Note: the PDK is modified. The flow below ran on ASAP7 with modified .lib files, in which the cells' delays, pin capacitances and power were randomly rescaled. The results are therefore not those of the original ASAP7. The other PDK files (.lef, .gds, wire RC) are unchanged.

File: src/rtl/apb3_master_pkg.sv
// Shared types for the APB3 master bridge: FSM state encoding and timeout counter sizing.
package apb3_master_pkg;

   typedef enum logic [1:0] {
      IDLE   = 2'd0,
      SETUP  = 2'd1,
      ACCESS = 2'd2
   } apb_state_e;

   // A zero timeout still needs a one-bit counter so the vector stays legal.
   function automatic int unsigned cnt_width(input int unsigned timeout);
      return (timeout == 0) ? 1 : $clog2(timeout + 1);
   endfunction

endpackage

File: src/rtl/apb3_master_bridge.sv
// APB3 initiator fed by a valid/ready request; one transfer in flight, response 3 cycles after accept plus wait states.
// Backpressure: req_ready is high only in IDLE, so requests stall for the whole SETUP/ACCESS sequence.
module apb3_master_bridge
   import apb3_master_pkg::*;
#(
   parameter int unsigned DATA_WIDTH     = 32,
   parameter int unsigned ADDR_WIDTH     = 32,
   parameter int unsigned TIMEOUT_CYCLES = 16
) (
   input  logic                  clk,
   input  logic                  arst_n,
   input  logic                  req_valid,
   output logic                  req_ready,
   input  logic                  req_write,
   input  logic [ADDR_WIDTH-1:0] req_addr,
   input  logic [DATA_WIDTH-1:0] req_wdata,
   output logic                  rsp_valid,
   output logic [DATA_WIDTH-1:0] rsp_rdata,
   output logic                  rsp_err,
   output logic                  rsp_timeout,
   output logic                  m_psel,
   output logic                  m_penable,
   output logic                  m_pwrite,
   output logic [ADDR_WIDTH-1:0] m_paddr,
   output logic [DATA_WIDTH-1:0] m_pwdata,
   input  logic [DATA_WIDTH-1:0] m_prdata,
   input  logic                  m_pready,
   input  logic                  m_pslverr
);

   localparam int unsigned   CW      = cnt_width(TIMEOUT_CYCLES);
   localparam logic [CW-1:0] CNT_MAX = '1;
   localparam logic [CW-1:0] CNT_LIM = CW'(TIMEOUT_CYCLES);
   localparam bit            TO_EN   = (TIMEOUT_CYCLES != 0);

   apb_state_e            state_q, state_d;
   logic [CW-1:0]         cnt_q, cnt_d, cnt_inc;
   logic                  req_ready_q, req_ready_d;
   logic                  rsp_valid_q, rsp_valid_d;
   logic [DATA_WIDTH-1:0] rsp_rdata_q, rsp_rdata_d;
   logic                  rsp_err_q, rsp_err_d;
   logic                  rsp_timeout_q, rsp_timeout_d;
   logic                  psel_q, psel_d;
   logic                  penable_q, penable_d;
   logic                  pwrite_q, pwrite_d;
   logic [ADDR_WIDTH-1:0] paddr_q, paddr_d;
   logic [DATA_WIDTH-1:0] pwdata_q, pwdata_d;

   always_comb begin
      state_d       = state_q;
      cnt_d         = cnt_q;
      req_ready_d   = req_ready_q;
      rsp_valid_d   = 1'b0;
      rsp_rdata_d   = '0;
      rsp_err_d     = 1'b0;
      rsp_timeout_d = 1'b0;
      psel_d        = psel_q;
      penable_d     = penable_q;
      pwrite_d      = pwrite_q;
      paddr_d       = paddr_q;
      pwdata_d      = pwdata_q;
      cnt_inc       = (cnt_q == CNT_MAX) ? cnt_q : cnt_q + CW'(1);

      case (state_q)
         IDLE: begin
            req_ready_d = 1'b1;
            if (req_valid && req_ready_q) begin
               pwrite_d    = req_write;
               paddr_d     = req_addr;
               pwdata_d    = req_wdata;
               psel_d      = 1'b1;
               penable_d   = 1'b0;
               req_ready_d = 1'b0;
               state_d     = SETUP;
            end
         end
         SETUP: begin
            penable_d = 1'b1;
            cnt_d     = '0;
            state_d   = ACCESS;
         end
         ACCESS: begin
            if (m_pready) begin
               rsp_valid_d = 1'b1;
               rsp_rdata_d = pwrite_q ? '0 : m_prdata;
               rsp_err_d   = m_pslverr;
               psel_d      = 1'b0;
               penable_d   = 1'b0;
               req_ready_d = 1'b1;
               state_d     = IDLE;
            end else if (TO_EN) begin
               // Counter stays at 0 when the timeout is disabled, so the bridge waits forever.
               cnt_d = cnt_inc;
               if (cnt_inc == CNT_LIM) begin
                  rsp_valid_d   = 1'b1;
                  rsp_err_d     = 1'b1;
                  rsp_timeout_d = 1'b1;
                  psel_d        = 1'b0;
                  penable_d     = 1'b0;
                  req_ready_d   = 1'b1;
                  state_d       = IDLE;
               end
            end
         end
         default: begin
            psel_d    = 1'b0;
            penable_d = 1'b0;
            state_d   = IDLE;
         end
      endcase
   end

   always_ff @(posedge clk or negedge arst_n) begin
      if (!arst_n) begin
         state_q       <= IDLE;
         cnt_q         <= '0;
         req_ready_q   <= 1'b0;
         rsp_valid_q   <= 1'b0;
         rsp_rdata_q   <= '0;
         rsp_err_q     <= 1'b0;
         rsp_timeout_q <= 1'b0;
         psel_q        <= 1'b0;
         penable_q     <= 1'b0;
         pwrite_q      <= 1'b0;
         paddr_q       <= '0;
         pwdata_q      <= '0;
      end else begin
         state_q       <= state_d;
         cnt_q         <= cnt_d;
         req_ready_q   <= req_ready_d;
         rsp_valid_q   <= rsp_valid_d;
         rsp_rdata_q   <= rsp_rdata_d;
         rsp_err_q     <= rsp_err_d;
         rsp_timeout_q <= rsp_timeout_d;
         psel_q        <= psel_d;
         penable_q     <= penable_d;
         pwrite_q      <= pwrite_d;
         paddr_q       <= paddr_d;
         pwdata_q      <= pwdata_d;
      end
   end

   assign req_ready   = req_ready_q;
   assign rsp_valid   = rsp_valid_q;
   assign rsp_rdata   = rsp_rdata_q;
   assign rsp_err     = rsp_err_q;
   assign rsp_timeout = rsp_timeout_q;
   assign m_psel      = psel_q;
   assign m_penable   = penable_q;
   assign m_pwrite    = pwrite_q;
   assign m_paddr     = paddr_q;
   assign m_pwdata    = pwdata_q;

endmodule

File: config.mk
export PLATFORM = asap7
export DESIGN_NAME = apb3_master_bridge
export DESIGN_NICKNAME = d
export VERILOG_FILES = /design/src/rtl/apb3_master_pkg.sv /design/src/rtl/apb3_master_bridge.sv
export SDC_FILE = /design/constraint.sdc
export NUM_CORES = 1
export LEC_CHECK = 0
export ABC_CLOCK_PERIOD_IN_PS = 150
export BC_NLDM_LIB_FILES = /design/modified/asap7sc7p5t_AO_RVT_FF_nldm_211120.lib /design/modified/asap7sc7p5t_INVBUF_RVT_FF_nldm_220122.lib /design/modified/asap7sc7p5t_OA_RVT_FF_nldm_211120.lib /design/modified/asap7sc7p5t_SIMPLE_RVT_FF_nldm_211120.lib /design/modified/asap7sc7p5t_SEQ_RVT_FF_nldm_220123.lib
export BUFFER_PORTS_ARGS = -buffer_cell BUFx2_ASAP7_75t_R
export CORE_AREA = 1 1 15 18
export CORNER = BC
export CTS_CLUSTER_SIZE = 8
export DETAILED_ROUTE_END_ITERATION = 12
export DIE_AREA = 0 0 16 19
export PLACE_DENSITY_LB_ADDON = 0.1
export SYNTH_ARGS = -nofsm -noshare
export SYNTH_HDL_FRONTEND = slang
export SYNTH_SLANG_ARGS = --single-unit
File: constraint.sdc
# times in ps, capacitances in fF
create_clock -name clk -period 150 [get_ports clk]
set_input_delay 15 -clock clk [delete_from_list [all_inputs] [get_ports clk]]
set_output_delay 15 -clock clk [all_outputs]
set_load 2 [all_outputs]
File: asap7_excerpts/config.mk
# Some lines of asap7/config.mk
# A value set with ?= is a default, which the design's own settings replace.
export DONT_USE_CELLS          = *x1p*_ASAP7* *xp*_ASAP7*
export DONT_USE_CELLS          += SDF* ICG*
export IO_PLACER_H             ?= M4
export IO_PLACER_V             ?= M5
export PLACE_DENSITY ?= 0.60
export MIN_ROUTING_LAYER       ?= M2
export MIN_CLK_ROUTING_LAYER   ?= M4
export MAX_ROUTING_LAYER       ?= M7
File: asap7_excerpts/tech.lef
# Some lines of asap7/lef/asap7_tech_1x_201209.lef
LAYER M2
  TYPE ROUTING ;
  DIRECTION HORIZONTAL ;
  WIDTH 0.018 ;
  PITCH 0.045 0.036 ;
END M2
LAYER M3
  TYPE ROUTING ;
  DIRECTION VERTICAL ;
  PITCH 0.036 ;
  WIDTH 0.018 ;
END M3
LAYER M4
  TYPE ROUTING ;
  DIRECTION HORIZONTAL ;
  PITCH 0.048 ;
  WIDTH 0.024 ;
END M4
LAYER M5
  TYPE ROUTING ;
  DIRECTION VERTICAL ;
  PITCH 0.048 ;
  WIDTH 0.024 ;
END M5
LAYER M6
  TYPE ROUTING ;
  DIRECTION HORIZONTAL ;
  PITCH 0.064 ;
  WIDTH 0.032 ;
END M6
LAYER M7
  TYPE ROUTING ;
  DIRECTION VERTICAL ;
  PITCH 0.064 ;
  WIDTH 0.032 ;
  TYPE ROUTING ;
  DIRECTION VERTICAL ;
END M7
# Some lines of asap7/lef/asap7sc7p5t_28_R_1x_220121a.lef
SITE asap7sc7p5t
  CLASS CORE ;
  SIZE 0.054 BY 0.270 ;
END asap7sc7p5t
File: asap7_excerpts/setRC.tcl
# Some lines of asap7/setRC.tcl
# kohm/um and fF/um, for estimates until the routed wires are extracted.
set_layer_rc -layer M2 -resistance 4.62311E-02 -capacitance 1.84542E-01
set_layer_rc -layer M3 -resistance 3.63251E-02 -capacitance 1.53955E-01
set_layer_rc -layer M4 -resistance 2.03083E-02 -capacitance 1.89434E-01
set_layer_rc -layer M5 -resistance 1.93005E-02 -capacitance 1.71593E-01
set_layer_rc -layer M6 -resistance 1.18619E-02 -capacitance 1.76146E-01
set_layer_rc -layer M7 -resistance 1.25311E-02 -capacitance 1.47030E-01
set_wire_rc -signal -resistance 3.23151E-02 -capacitance 1.73323E-01
set_wire_rc -clock -resistance 5.13971E-02 -capacitance 1.44549E-01
File: asap7_excerpts/modified/cells.lib
/* modified .lib (not the original values) */
/* Excerpt of the modified library that the flow read. Cells: for some kinds of gate, the type with
   the most total area after synthesis of run 1. It also covers part of the worst setup path after
   layout of run 1. Some of that path's arcs have their delay table, with only the index points near
   the path's slews and loads. The other tables are samples, cut to their first index points. All
   files have the units and conditions of the first. Other cells, attributes and tables are omitted.
   */
/* /design/modified/asap7sc7p5t_AO_RVT_FF_nldm_211120.lib (modified) */
library (asap7sc7p5t_AO_RVT_FF_nldm_211120) {
  delay_model : table_lookup;
  capacitive_load_unit (1,ff);
  leakage_power_unit : "1pW";
  time_unit : "1ps";
  voltage_unit : "1V";
  input_threshold_pct_fall : 50;
  input_threshold_pct_rise : 50;
  nom_voltage : 0.77;
  output_threshold_pct_fall : 50;
  output_threshold_pct_rise : 50;
  slew_lower_threshold_pct_fall : 10;
  slew_lower_threshold_pct_rise : 10;
  slew_upper_threshold_pct_fall : 90;
  slew_upper_threshold_pct_rise : 90;
  lu_table_template (delay_template_7x7_x1) {
    variable_1 : input_net_transition;
    variable_2 : total_output_net_capacitance;
  }
  power_lut_template (power_template_7x7_x1) {
    variable_1 : input_transition_time;
    variable_2 : total_output_net_capacitance;
  }
  cell (AO21x2_ASAP7_75t_R) {
    area : 0.10206;
    leakage_power () {
      value : 153.301;
    }
    pin (Y) {
      direction : output;
      function : "(A1 * A2) + (B)";
      timing () {
        related_pin : "A2";
        timing_sense : positive_unate;
        timing_type : combinational;
        cell_fall (delay_template_7x7_x1) {
          index_1 ("20, 40, 80");
          index_2 ("1.44, 2.88");
          values ( \
            "12.4534, 13.8926", \
            "15.2586, 16.7612", \
            "19.1867, 20.7658" \
          );
        }
      }
      internal_power () {
        related_pin : "B";
        when : "(!A1 * !A2)";
        rise_power (power_template_7x7_x1) {
          index_1 ("5, 10");
          index_2 ("1.44, 2.88");
          values ( \
            "0.329794, 0.346306", \
            "0.313087, 0.325779" \
          );
        }
      }
    }
    pin (A1) {
      direction : input;
      capacitance : 0.619635;
      rise_capacitance : 0.619635;
      fall_capacitance : 0.612907;
    }
    pin (A2) {
      direction : input;
      capacitance : 0.635558;
      rise_capacitance : 0.635482;
      fall_capacitance : 0.635558;
    }
    pin (B) {
      direction : input;
      capacitance : 0.635811;
      rise_capacitance : 0.628616;
      fall_capacitance : 0.635811;
    }
  }
}
/* /design/modified/asap7sc7p5t_INVBUF_RVT_FF_nldm_220122.lib (modified) */
library (asap7sc7p5t_INVBUF_RVT_FF_nldm_211120) {
  lu_table_template (delay_template_7x7_x1) {
    variable_1 : input_net_transition;
    variable_2 : total_output_net_capacitance;
  }
  cell (BUFx2_ASAP7_75t_R) {
    area : 0.0729;
    leakage_power () {
      value : 164.39;
    }
    pin (Y) {
      direction : output;
      function : "A";
    }
    pin (A) {
      direction : input;
      capacitance : 0.640517;
      rise_capacitance : 0.640517;
      fall_capacitance : 0.640144;
    }
  }
  cell (BUFx3_ASAP7_75t_R) {
    area : 0.08748;
    pin (Y) {
      direction : output;
      function : "A";
      timing () {
        related_pin : "A";
        timing_sense : positive_unate;
        timing_type : combinational;
        cell_fall (delay_template_7x7_x1) {
          index_1 ("5, 10, 20, 40");
          index_2 ("1.44, 2.88");
          values ( \
            "9.49673, 10.7528", \
            "10.7556, 12.0126", \
            "13.1613, 14.4154", \
            "16.7364, 18.0909" \
          );
        }
      }
    }
    pin (A) {
      direction : input;
      capacitance : 0.769799;
      rise_capacitance : 0.769636;
      fall_capacitance : 0.769799;
    }
  }
  cell (BUFx6f_ASAP7_75t_R) {
    area : 0.1458;
    pin (Y) {
      direction : output;
      function : "A";
      timing () {
        related_pin : "A";
        timing_sense : positive_unate;
        timing_type : combinational;
        cell_fall (delay_template_7x7_x1) {
          index_1 ("20, 40, 80");
          index_2 ("11.52, 23.04");
          values ( \
            "16.2201, 20.0026", \
            "19.8323, 23.6964", \
            "24.947, 28.9463" \
          );
        }
      }
    }
    pin (A) {
      direction : input;
      capacitance : 1.47981;
      rise_capacitance : 1.47981;
      fall_capacitance : 1.47588;
    }
  }
  cell (INVx1_ASAP7_75t_R) {
    area : 0.04374;
    leakage_power () {
      value : 53.8167;
    }
    pin (Y) {
      direction : output;
      function : "!A";
      timing () {
        related_pin : "A";
        timing_sense : negative_unate;
        timing_type : combinational;
        cell_rise (delay_template_7x7_x1) {
          index_1 ("5, 10");
          index_2 ("0.72, 1.44");
          values ( \
            "4.68473, 6.46604", \
            "6.01789, 7.98289" \
          );
        }
      }
    }
    pin (A) {
      direction : input;
      capacitance : 0.594833;
      rise_capacitance : 0.5948;
      fall_capacitance : 0.594833;
    }
  }
}
/* /design/modified/asap7sc7p5t_OA_RVT_FF_nldm_211120.lib (modified) */
library (asap7sc7p5t_OA_RVT_FF_nldm_211120) {
  lu_table_template (delay_template_7x7_x1) {
    variable_1 : input_net_transition;
    variable_2 : total_output_net_capacitance;
  }
  cell (OA21x2_ASAP7_75t_R) {
    area : 0.10206;
    leakage_power () {
      value : 137.336;
    }
    pin (Y) {
      direction : output;
      function : "(A1 * B) + (A2 * B)";
      timing () {
        related_pin : "A1";
        timing_sense : positive_unate;
        timing_type : combinational;
        cell_rise (delay_template_7x7_x1) {
          index_1 ("5, 10, 20");
          index_2 ("1.44, 2.88");
          values ( \
            "11.0461, 12.8333", \
            "12.0782, 13.8659", \
            "14.0571, 15.8264" \
          );
        }
      }
    }
    pin (A1) {
      direction : input;
      capacitance : 0.686376;
      rise_capacitance : 0.677233;
      fall_capacitance : 0.686376;
    }
    pin (A2) {
      direction : input;
      capacitance : 0.719824;
      rise_capacitance : 0.719824;
      fall_capacitance : 0.719747;
    }
    pin (B) {
      direction : input;
      capacitance : 0.706316;
      rise_capacitance : 0.706316;
      fall_capacitance : 0.69847;
    }
  }
}
/* /design/modified/asap7sc7p5t_SIMPLE_RVT_FF_nldm_211120.lib (modified) */
library (asap7sc7p5t_SIMPLE_RVT_FF_nldm_250407) {
  lu_table_template (delay_template_7x7) {
    variable_1 : input_net_transition;
    variable_2 : total_output_net_capacitance;
  }
  power_lut_template (power_template_7x7) {
    variable_1 : input_transition_time;
    variable_2 : total_output_net_capacitance;
  }
  cell (AND4x1_ASAP7_75t_R) {
    area : 0.10206;
    cell_leakage_power : 109.528;
    leakage_power () {
      value : 109.528;
    }
    pin (Y) {
      direction : output;
      function : "(A * B * C * D)";
      timing () {
        related_pin : "A";
        timing_sense : positive_unate;
        timing_type : combinational;
        cell_rise (delay_template_7x7) {
          index_1 ("5, 10, 20");
          index_2 ("0.72, 1.44, 2.88");
          values ( \
            "12.5626, 14.4669, 17.6636", \
            "13.3267, 15.2301, 18.4188", \
            "15.0368, 16.9316, 20.1107" \
          );
        }
      }
      internal_power () {
        related_pin : "D";
        rise_power (power_template_7x7) {
          index_1 ("5, 10");
          index_2 ("0.72, 1.44");
          values ( \
            "0.422895, 0.430907", \
            "0.412027, 0.419884" \
          );
        }
      }
    }
    pin (A) {
      direction : input;
      capacitance : 0.775956;
      rise_capacitance : 0.774538;
      fall_capacitance : 0.775956;
    }
    pin (B) {
      direction : input;
      capacitance : 0.724354;
      rise_capacitance : 0.724354;
      fall_capacitance : 0.711913;
    }
    pin (C) {
      direction : input;
      capacitance : 0.722291;
      rise_capacitance : 0.722291;
      fall_capacitance : 0.708746;
    }
    pin (D) {
      direction : input;
      capacitance : 0.743466;
      rise_capacitance : 0.743466;
      fall_capacitance : 0.729061;
    }
  }
  cell (NOR2x1_ASAP7_75t_R) {
    area : 0.08748;
    cell_leakage_power : 79.8188;
    leakage_power () {
      value : 79.8188;
    }
    pin (Y) {
      direction : output;
      function : "(!A * !B)";
      timing () {
        related_pin : "A";
        timing_sense : negative_unate;
        timing_type : combinational;
        cell_rise (delay_template_7x7) {
          index_1 ("5, 10, 20");
          index_2 ("0.72, 1.44");
          values ( \
            "5.4229, 6.93272", \
            "6.39697, 7.95498", \
            "7.65188, 9.50947" \
          );
        }
      }
    }
    pin (A) {
      direction : input;
      capacitance : 1.3618;
      rise_capacitance : 1.31594;
      fall_capacitance : 1.3618;
    }
    pin (B) {
      direction : input;
      capacitance : 1.38024;
      rise_capacitance : 1.38024;
      fall_capacitance : 1.37779;
    }
  }
  cell (OR4x2_ASAP7_75t_R) {
    area : 0.11664;
    pin (Y) {
      direction : output;
      function : "(A) + (B) + (C) + (D)";
      timing () {
        related_pin : "A";
        timing_sense : positive_unate;
        timing_type : combinational;
        cell_fall (delay_template_7x7) {
          index_1 ("5, 10, 20");
          index_2 ("5.76, 11.52, 23.04, 46.08");
          values ( \
            "28.0591, 34.6598, 46.081, 67.2472", \
            "28.8501, 35.4661, 46.874, 68.0323", \
            "30.8541, 37.4637, 48.8767, 70.05" \
          );
        }
      }
    }
    pin (A) {
      direction : input;
      capacitance : 0.709509;
      rise_capacitance : 0.709509;
      fall_capacitance : 0.708269;
    }
    pin (B) {
      direction : input;
      capacitance : 0.663088;
      rise_capacitance : 0.650455;
      fall_capacitance : 0.663088;
    }
    pin (C) {
      direction : input;
      capacitance : 0.660618;
      rise_capacitance : 0.647446;
      fall_capacitance : 0.660618;
    }
    pin (D) {
      direction : input;
      capacitance : 0.680092;
      rise_capacitance : 0.665294;
      fall_capacitance : 0.680092;
    }
  }
  cell (OR5x1_ASAP7_75t_R) {
    area : 0.11664;
    cell_leakage_power : 59.2918;
    leakage_power () {
      value : 59.2918;
    }
    pin (Y) {
      direction : output;
      function : "(A) + (B) + (C) + (D) + (E)";
    }
    pin (A) {
      direction : input;
      capacitance : 0.612727;
      rise_capacitance : 0.612727;
      fall_capacitance : 0.610671;
    }
    pin (B) {
      direction : input;
      capacitance : 0.564276;
      rise_capacitance : 0.551971;
      fall_capacitance : 0.564276;
    }
    pin (C) {
      direction : input;
      capacitance : 0.562112;
      rise_capacitance : 0.549209;
      fall_capacitance : 0.562112;
    }
    pin (D) {
      direction : input;
      capacitance : 0.56255;
      rise_capacitance : 0.548645;
      fall_capacitance : 0.56255;
    }
    pin (E) {
      direction : input;
      capacitance : 0.606581;
      rise_capacitance : 0.59179;
      fall_capacitance : 0.606581;
    }
  }
  cell (TIEHIx1_ASAP7_75t_R) {
    area : 0.04374;
    cell_leakage_power : 1.15889;
    leakage_power () {
      value : 1.15889;
    }
    pin (H) {
      direction : output;
      function : "1";
    }
  }
}
/* /design/modified/asap7sc7p5t_SEQ_RVT_FF_nldm_220123.lib (modified) */
library (asap7sc7p5t_SEQ_RVT_FF_nldm_220123) {
  lu_table_template (delay_template_7x7) {
    variable_1 : input_net_transition;
    variable_2 : total_output_net_capacitance;
  }
  power_lut_template (passive_power_template_7x1) {
    variable_1 : input_transition_time;
  }
  cell (DFFASRHQNx1_ASAP7_75t_R) {
    area : 0.37908;
    leakage_power () {
      value : 245.966;
    }
    pin (QN) {
      direction : output;
      function : "IQN";
      timing () {
        related_pin : "CLK";
        timing_sense : non_unate;
        timing_type : rising_edge;
        cell_fall (delay_template_7x7) {
          index_1 ("10, 20");
          index_2 ("2.88, 5.76");
          values ( \
            "37.6697, 45.1814", \
            "39.8573, 47.3694" \
          );
        }
      }
    }
    pin (CLK) {
      direction : input;
      capacitance : 0.442774;
      rise_capacitance : 0.442774;
      fall_capacitance : 0.442603;
      internal_power () {
        when : "(!D * !RESETN * !SETN * !QN)";
        rise_power (passive_power_template_7x1) {
          index_1 ("5, 10");
          values ( \
            "0.598755, 0.590091" \
          );
        }
      }
    }
    pin (D) {
      direction : input;
      capacitance : 0.548618;
      rise_capacitance : 0.548618;
      fall_capacitance : 0.54605;
    }
    pin (RESETN) {
      direction : input;
      capacitance : 0.70656;
      rise_capacitance : 0.70656;
      fall_capacitance : 0.704267;
    }
    pin (SETN) {
      direction : input;
      capacitance : 1.02472;
      rise_capacitance : 1.02266;
      fall_capacitance : 1.02472;
    }
    ff (IQN,IQNN) {
      clear : "!SETN";
      clocked_on : "CLK";
      next_state : "!D";
      preset : "!RESETN";
    }
  }
}
# results with the modified .lib
Word-level counts from Yosys, hierarchy flattened
Index checks and enable logic that the tools add are counted.
Storage, ports and cells
  register bits after elaboration: 110
  word-level logic and storage cells: 57
Operators by class
  $add $sub $neg: 1
  equality and inequality tests: 7
  mux-type cells: 27
  bitwise gates (word level): 1
  reduce and logical (&&, ||, !) cells: 9
Operator list (count)
  $mux W32: 3
  $mux W1: 14
  $eq A5 B5 Y1 const B: 2
  $mux W5: 2
  $pmux W5 S2: 1
  $reduce_and A2 Y1: 4
  $mux W2: 3
  $pmux W1 S3: 2
  $pmux W2 S3: 1
  $add A5 B1 Y5 const B: 1
  $ne A2 B2 Y1 const B: 2
  $reduce_bool A2 Y1: 2
  $ne A3 B3 Y1 const B: 1
  $reduce_and A3 Y1: 1
  $eq A2 B1 Y1 const B: 1
  $eq A2 B2 Y1 const B: 1
  $logic_not A2 Y1: 1
  $pmux W1 S2: 1
  $logic_and A1 B1 Y1: 1
  $not A1 Y1: 1

Longest topological paths before layout
Gate-level depths: netlist of run 1.
  word-level depth: 6
  depth in mapped cells: 5
  mapped depth without buffers: 4

Worst setup path before layout of run 1
OpenSTA, ideal clock, no wires.
  path type: reg-to-reg
  from: reg state_q[1]
  to: reg pwrite_q, in the netlist m_pwrite
  library setup time: 11.3 ps
  arrival time: 108.3 ps
  data required time: 138.7 ps
  setup slack: 30.4 ps
  stages on the path, launching flop included: 6
  buffers on the path: 1
  cell sequence: DFFASRHQNx1 > BUFx6f > INVx4 > OR4x2 > INVx5 > OA21x2
On the way
  longest elaborated chain between the ends: 2
Ends and longest elaborated chain
  start: declaration: RTL line apb3_master_bridge.sv:36  | apb_state_e state_q, state_d;
  start signal: assignment: RTL line apb3_master_bridge.sv:128  | state_q <= state_d;
  $logic_not A2 Y1: RTL line apb3_master_bridge.sv:64  | case (state_q)
  $reduce_and A2 Y1 (no source line)
  end signal: assignment: RTL line apb3_master_bridge.sv:137  | pwrite_q <= pwrite_d;
  end: declaration: RTL line apb3_master_bridge.sv:45  | logic pwrite_q, pwrite_d;
Every way passes these cells.
A chain may end at the register's enable or synchronous reset.

Worst setup path in the final report of run 1
  from: reg req_ready_q, in the netlist req_ready
  to: reg paddr_q[18], in the netlist m_paddr[18]
On the way
  longest elaborated chain between the ends: 2
Ends and longest elaborated chain
  start: declaration: RTL line apb3_master_bridge.sv:38  | logic req_ready_q, req_ready_d;
  start signal: assignment: RTL line apb3_master_bridge.sv:130  | req_ready_q <= req_ready_d;
  $logic_and A1 B1 Y1: RTL line apb3_master_bridge.sv:67  | if (req_valid && req_ready_q) begin
  $reduce_and A2 Y1 (no source line)
  end signal: assignment: RTL line apb3_master_bridge.sv:138  | paddr_q <= paddr_d;
  end: declaration: RTL line apb3_master_bridge.sv:46  | logic [ADDR_WIDTH-1:0] paddr_q, paddr_d;
Every way passes these cells.

Cells and area after synthesis of run 1, for the excerpt's cell types
Cells by type
  DFFASRHQNx1: count 109, area of all instances 41.320 um^2
  AND4x1: count 65, area of all instances 6.634 um^2
  AO21x2: count 60, area of all instances 6.124 um^2
  INVx1: count 105, area of all instances 4.593 um^2
  BUFx2: count 25, area of all instances 1.822 um^2
  BUFx6f: count 7, area of all instances 1.021 um^2
  OR5x1: count 6, area of all instances 0.700 um^2
  OA21x2: count 5, area of all instances 0.510 um^2
  NOR2x1: count 4, area of all instances 0.350 um^2
  OR4x2: count 1, area of all instances 0.117 um^2
  BUFx3: count 1, area of all instances 0.087 um^2
  TIEHIx1: count 1, area of all instances 0.044 um^2
  types not in the excerpt (18): count 58, area of all instances 5.730 um^2
  all cells: count 447, area of all instances 69.051 um^2

Slew, load and delay along the final worst setup path of run 1
With extracted wires. A load is pins plus wire; the timer also models wire resistance, so a delay can differ from the table's value at that load.
Start of the path
  path type: reg-to-reg
  launch clock arrival: 37.9 ps
Arc by arc
  DFFASRHQNx1: timing arc CLK to QN, edge in and out rise to fall, wire delay to the input 0.0 ps, input slew 17.4 ps, fanout 2, load capacitance 3.28 fF, arc delay 40.1 ps, output arrival 78.1 ps
  BUFx3: timing arc A to Y, edge in and out fall to fall, wire delay to the input 0.4 ps, input slew 23.2 ps, fanout 1, load capacitance 0.93 fF, arc delay 13.3 ps, output arrival 91.7 ps
  BUFx3: timing arc A to Y, edge in and out fall to fall, wire delay to the input 0.1 ps, input slew 4.3 ps, fanout 2, load capacitance 1.85 fF, arc delay 9.6 ps, output arrival 101.4 ps
  OR4x2: timing arc A to Y, edge in and out fall to fall, wire delay to the input 0.3 ps, input slew 5.3 ps, fanout 14, load capacitance 16.15 fF, arc delay 37.1 ps, output arrival 138.7 ps
  BUFx6f: timing arc A to Y, edge in and out fall to fall, wire delay to the input 3.9 ps, input slew 43.1 ps, fanout 25, load capacitance 20.33 fF, arc delay 20.9 ps, output arrival 163.5 ps
  AO21x2: timing arc A2 to Y, edge in and out fall to fall, wire delay to the input 4.5 ps, input slew 23.5 ps, fanout 1, load capacitance 0.78 fF, arc delay 12.3 ps, output arrival 180.3 ps
At the end point
  arrival time: 180.4 ps
  data required time: 186.3 ps
  setup slack: 5.9 ps

# results with the modified .lib
==> flow_summary.json, run 1 <==
{
  "crit_chain": "BUFx3 > BUFx3 > OR4x2 > BUFx6f > AO21x2",
  "crit_arrival_ps": 180,
  "place_area_um2": 91.8,
  "ant_nets": 0,
  "status": "finished, final reports clean",
  "port_buffers": 204,
  "path_buf_inv": 3,
  "grt_pass1_wl_mm": 2.97,
  "antennaDiodeCount": 0,
  "num_vias": 6227,
  "max_slew.worst_pin.slew_ps": 63.3,
  "fin_area_um2": 111,
  "critPathLaunch": "req_ready",
  "grt_pass1_vias": 5967,
  "hpwl_mm": 1.33,
  "gp_congestion": 0.524,
  "fin_util": 0.475,
  "h-tree-depth": 3,
  "crit_family": "buffers and inverters",
  "io_pins": 205,
  "grt_start_max_net_pins": 33,
  "cp_slowest_cell": "DFFASRHQNx1",
  "synthToLayoutAreaGrowth_pct": 60.5,
  "report.final.slew_viol_count": 0,
  "relSlewSlack": 0.802,
  "p_leak_nw": 85.8,
  "layout_min_cycle_time_ps": 144,
  "async_flop_share": 1.00,
  "drc_errors": 0,
  "place_inst": 872,
  "core_um2": 233,
  "cp_max_fo": 25,
  "clockBufferDepth": 2,
  "path_clk_slew_ps": 19,
  "clock_latency_ps": 39,
  "drive_gt1_frac": 0.583,
  "total_power_mw": 6.80,
  "grt_usage": 0.0752,
  "cts_sinks": 109,
  "ys.flop_type": "DFFASRHQNx1",
  "critPathLaunchType": "register",
  "hold_viol": 0,
  "synth_area_um2": 69.1,
  "cts-root-buf": "BUFx4",
  "die_width_um": 16,
  "synth_top_area_share": 0.598,
  "max_freq_mhz": 6940,
  "crit_type": "reg2reg",
  "irDropWorstVdd_mv": 16.7,
  "finClkSkew_ps": 2.88,
  "postSynthAreaPerCell_um2": 0.154,
  "rr_startpoint": "req_ready",
  "critPathRequiredTime_ps": 186,
  "max_cap_viol_count": 0,
  "nets": 1088,
  "numCtsBuffers": 9,
  "synthTopCellsByArea": "DFFASRHQNx1 60%, AND4x1 9.6%, AO21x2 8.9%",
  "synth.largest_area_cell": "DFFASRHQNx1",
  "hp-class": "in2async",
  "ys.warnings.count": 1,
  "syn_inst": 447,
  "drt-total-wl_mm": 1.90,
  "layout_worst_path_cycle_share": 0.960,
  "fin_cells": 1115,
  "cts_tree": "built",
  "drt_iter0_drc": 103,
  "rsz0062_at_grt": "no",
  "crit_top_cell": "BUFx3",
  "synthTopCellsByCount": "109 x DFFASRHQNx1, 105 x INVx1, 65 x AND4x1",
  "grt_overflow": 0,
  "timing.hold.ws_ps": 1.76,
  "cpPeakStageDelay_ps": 40,
  "pre_cts_slack_ps": 23.9,
  "setup-tns-final_ps": 0,
  "p_per_area_nw_per_um2": 61400,
  "worst_slack_ps": 5.94,
  "initial_utilization": 0.296,
  "first_pass_iters": 4,
  "wl_per_cell_um": 1.70,
  "critPathCaptureType": "register",
  "fp-row-count": 62,
  "ys_ff_latch": 109,
  "synth.most_common_cell": "DFFASRHQNx1",
  "routed_via_density": 5.58,
  "die_area_um2": 304,
  "synthDistinctLibCells": 30,
  "setup_viol": 0,
  "die_height_um": 19,
  "ys_seq_area_frac": 0.598
}
-- kinds of logic after synthesis --
family,after synthesis,synth area share
and+or+nand+nor,119,0.169
DFF,109,0.598
other,1,0.000633
AOI/OAI and AO/OA,76,0.119
buffers and inverters,142,0.113
-- final cells by class --
cell class | count | area, µm²
well taps | 124 | 3.62
fillers | 1217 | 122
flip-flops and latches | 109 | 41.3
tie cells | 109 | 4.77
inverters | 109 | 4.93
clock inverters | 5 | 0.948
multi-input cells | 195 | 19.9
clock buffers | 11 | 1.47
repair buffers | 453 | 33.9
-- what timing repair did --
action,4_1_cts,5_1_grt
setup buffers,1,3
setup endpoints to repair,1,1
hold buffers,179,44
pin swaps,0,1
endpoints found under the hold margin,120,26
gates resized for setup,2,0
-- flip-flops by register name (all words and copies together) (netlist names) --
| name | flops |
|---|---|
| m_paddr | 32 |
| m_pwdata | 32 |
| rsp_rdata | 32 |
| cnt_q | 5 |
| state_q | 2 |
| m_psel | 1 |
| m_pwrite | 1 |
| req_ready | 1 |
| rsp_err | 1 |
| rsp_timeout | 1 |
| rsp_valid | 1 |
-- power by group --
part,internal [mW],switching (mW)
Sequential,2.62,0.129
Clock,0.515,0.371
Combinational,1.95,1.22
Total,5.08,1.72
-- placed cells by master (no fill, tap or decap), drive strengths merged, types with 2 or more instances in the layout --
master and instances:
OA21 5, BUF 464, OR5 6, OR4 5, AND4 65, AND2 35, INV 112, CKINVDC 2
AOI221 2, TIEHI 109, DFFASRHQN 109, NOR2 4, AO21 62
-- per-layer routing --
layer / wire, µm / global-route usage
M2: 740 / 0.169
M3: 902 / 0.147
M4: 156 / 0.0243
M5: 98 / 0.0285
M6: 0 / 0
M7: 0 / 0
-- tightest hold or removal path, stage by stage --
cell   delay [ps]
BUFx2           8
BUFx2           9
BUFx2          22
-- final timing paths --
path	cells past startpoint	to	slack, ps
min reg2reg	2	m_paddr[18]	35
max in group asynchronous	4	m_paddr[7]	110
max	5	m_paddr[18]	6
max reg2reg	5	m_paddr[18]	6
min in group clk	4	cnt_q[4]	3
min	3	m_paddr[0]	2
No activity file was read; power rests on OpenSTA's default activity.
==> run 2: changes to the inputs <==
--- a/config.mk
+++ b/config.mk
@@ -5,6 +5,7 @@
 export SDC_FILE = /design/constraint.sdc
 export NUM_CORES = 1
 export LEC_CHECK = 0
+export ABC_AREA = 1
 export ABC_CLOCK_PERIOD_IN_PS = 150
 export BC_NLDM_LIB_FILES = /design/modified/asap7sc7p5t_AO_RVT_FF_nldm_211120.lib /design/modified/asap7sc7p5t_INVBUF_RVT_FF_nldm_220122.lib /design/modified/asap7sc7p5t_OA_RVT_FF_nldm_211120.lib /design/modified/asap7sc7p5t_SIMPLE_RVT_FF_nldm_211120.lib /design/modified/asap7sc7p5t_SEQ_RVT_FF_nldm_220123.lib
 export BUFFER_PORTS_ARGS = -buffer_cell BUFx2_ASAP7_75t_R
# results with the modified .lib
==> run 2 against run 1 <==
Via count decreased by 0.26%. Combinational power is 3% lower. Maximum frequency is 6.6% higher. Register-to-register slack better by 9 ps. Routed wire length decreased by 0.32%. First-iteration DRC count grew 9.7%. Critical path type unchanged. Largest power group unchanged. Highest routed layer unchanged.
==> flow_summary.json, run 2 <==
{
  "ys.flop_type": "DFFASRHQNx1",
  "grt_overflow": 0,
  "rr_startpoint": "state_q[0]",
  "relSlewSlack": 0.787,
  "routed_via_density": 5.52,
  "clockBufferDepth": 2,
  "nFillCells": 1299,
  "path_clk_slew_ps": 19,
  "numCtsBuffers": 9,
  "die_area_um2": 304,
  "cts_resized": 0,
  "ys_ff_latch": 109,
  "crit_type": "reg2reg",
  "wl_per_cell_um": 1.68,
  "rr_worst_depth": 4,
  "drc_errors": 0,
  "drive_gt1_frac": 0.523,
  "port_buffers": 204,
  "p_leak_nw": 84.0,
  "die_height_um": 19,
  "timing.hold.ws_ps": 1.48,
  "grt_pass1_vias": 6168,
  "critPathRequiredTime_ps": 177,
  "num_vias": 6211,
  "grt_start_max_net_pins": 37,
  "synthDistinctLibCells": 28,
  "synth_top_area_share": 0.596,
  "clock_latency_ps": 39,
  "hpwl_mm": 1.33,
  "nets": 1098,
  "antennaDiodeCount": 0,
  "synth.most_common_cell": "INVx1",
  "hp-class": "in2reg",
  "critPathLaunchType": "register",
  "multiInputGateArea_um2": 19.1,
  "report.final.slew_viol_count": 0,
  "die_width_um": 16,
  "grt_pass1_wl_mm": 2.93,
  "critPathCaptureType": "register",
  "setup-tns-final_ps": 0,
  "layout_worst_path_cycle_share": 0.901,
  "p_per_area_nw_per_um2": 61300,
  "hold_viol": 0,
  "initial_utilization": 0.297,
  "gp_congestion": 0.550,
  "post-cts-setup-buffer-count": 0,
  "core_um2": 233,
  "total_power_mw": 6.71,
  "finClkSkew_ps": 3.46,
  "rsz0062_at_grt": "no",
  "cts_sinks": 109,
  "max_slew.worst_pin.slew_ps": 68.0,
  "async_flop_share": 1.00,
  "endpoint": "m_pwdata[21]",
  "synth.largest_area_cell": "DFFASRHQNx1",
  "drt_iter0_drc": 113,
  "ant_nets": 0,
  "ys.warnings.count": 1,
  "final_common_cell": "BUFx2",
  "r2r_setup_slack_ps": 15,
  "layout_min_cycle_time_ps": 135,
  "cp_max_fo": 28,
  "irDropWorstVdd_mv": 17.6,
  "postSynthAreaPerCell_um2": 0.154,
  "synth_area_um2": 69.3,
  "synthToLayoutAreaGrowth_pct": 57.9,
  "setup_viol": 0,
  "cts_hold_buf": 179,
  "regArea_um2": 41.3,
  "status": "finished, final reports clean",
  "first_pass_iters": 4,
  "fp-row-count": 62,
  "final_cell_mix": "438 x BUFx2, 113 x INVx1, 109 x DFFASRHQNx1, 109 x TIEHIx1, 99 x AND3x1",
  "ys_seq_area_frac": 0.596,
  "synthTopCellsByArea": "DFFASRHQNx1 60%, AND3x1 12%, INVx1 7.0%",
  "cts_tree": "built",
  "drt-total-wl_mm": 1.89,
  "max_cap_viol_count": 0,
  "max_freq_mhz": 7400,
  "crit_arrival_ps": 163,
  "grt_usage": 0.0746,
  "io_pins": 205,
  "r2r_end": "m_pwdata[21]",
  "synthTopCellsByCount": "111 x INVx1, 109 x DFFASRHQNx1, 99 x AND3x1",
  "critPathLaunch": "state_q[0]",
  "h-tree-depth": 3,
  "syn_inst": 451,
  "cts-root-buf": "BUFx4"
}
-- run 2: cell type report --
cell class	instances	area share
flip-flops and latches	109	0.377
repair buffers	453	0.306
multi-input cells	199	0.174
inverters	115	0.0470
tie cells	109	0.0435
well taps	124	0.0330
clock buffers	10	0.0124
clock inverters	6	0.00653
-- run 2: where the power goes --
| group | leakage [nW] | internal, mW | total [mW] | switching (mW) |
|---|---|---|---|---|
| Sequential | 15.4 | 2.67 | 2.79 | 0.122 |
| Clock | 2.77 | 0.481 | 0.840 | 0.359 |
| Combinational | 65.8 | 1.82 | 3.08 | 1.26 |
-- run 2: worst min-delay path by stage --
stage,from,end,cells past startpoint
final,req_valid,m_pwdata[1],4
after global routing,req_valid,m_pwdata[0],4
after detailed placement,m_prdata[3],rsp_rdata[3],2
after floorplan,arst_n,cnt_q[0],0
after CTS,req_addr[20],m_paddr[20],3
after global placement,m_prdata[3],rsp_rdata[3],2
-- run 2: kinds of logic after synthesis --
| family | synth area share |
|---|---|
| other cells | 0.000631 |
| buf+inv | 0.128 |
| xor+xnor | 0.00231 |
| flops | 0.596 |
| simple gates | 0.150 |
| compound gates | 0.123 |
-- run 2: through the flow --
step / instances / utilization / cell area (µm²) / worst slack, ps
2_1_floorplan: 559 / - / 74.1 / 36.9
3_3_place_gp: 875 / 0.387 / 90.4 / 22.3
3_5_place_dp: 875 / 0.387 / 90.4 / 20.1
4_1_cts: 1070 / 0.452 / 105 / 18.8
5_1_grt: 1125 / 0.469 / 109 / 9.86
6_report: 1125 / 0.469 / 109 / 14.8
-- run 2: layer usage --
| metal | GRT usage | wire length, µm | up-vias |
|---|---|---|---|
| M1 | - | - | 2383 |
| M2 | 0.145 | 662 | 3331 |
| M3 | 0.160 | 975 | 357 |
| M4 | 0.0209 | 114 | 140 |
| M5 | 0.0383 | 139 | 0 |
| M6 | 0 | 0 | 0 |
| M7 | 0 | 0 | - |
-- run 2: worst max-delay path, cell delays in order (launching register included) --
cell	delay, ps
DFFASRHQNx1	37
AND2x4	18
NAND2x2	21
BUFx6f	17
AO21x2	12
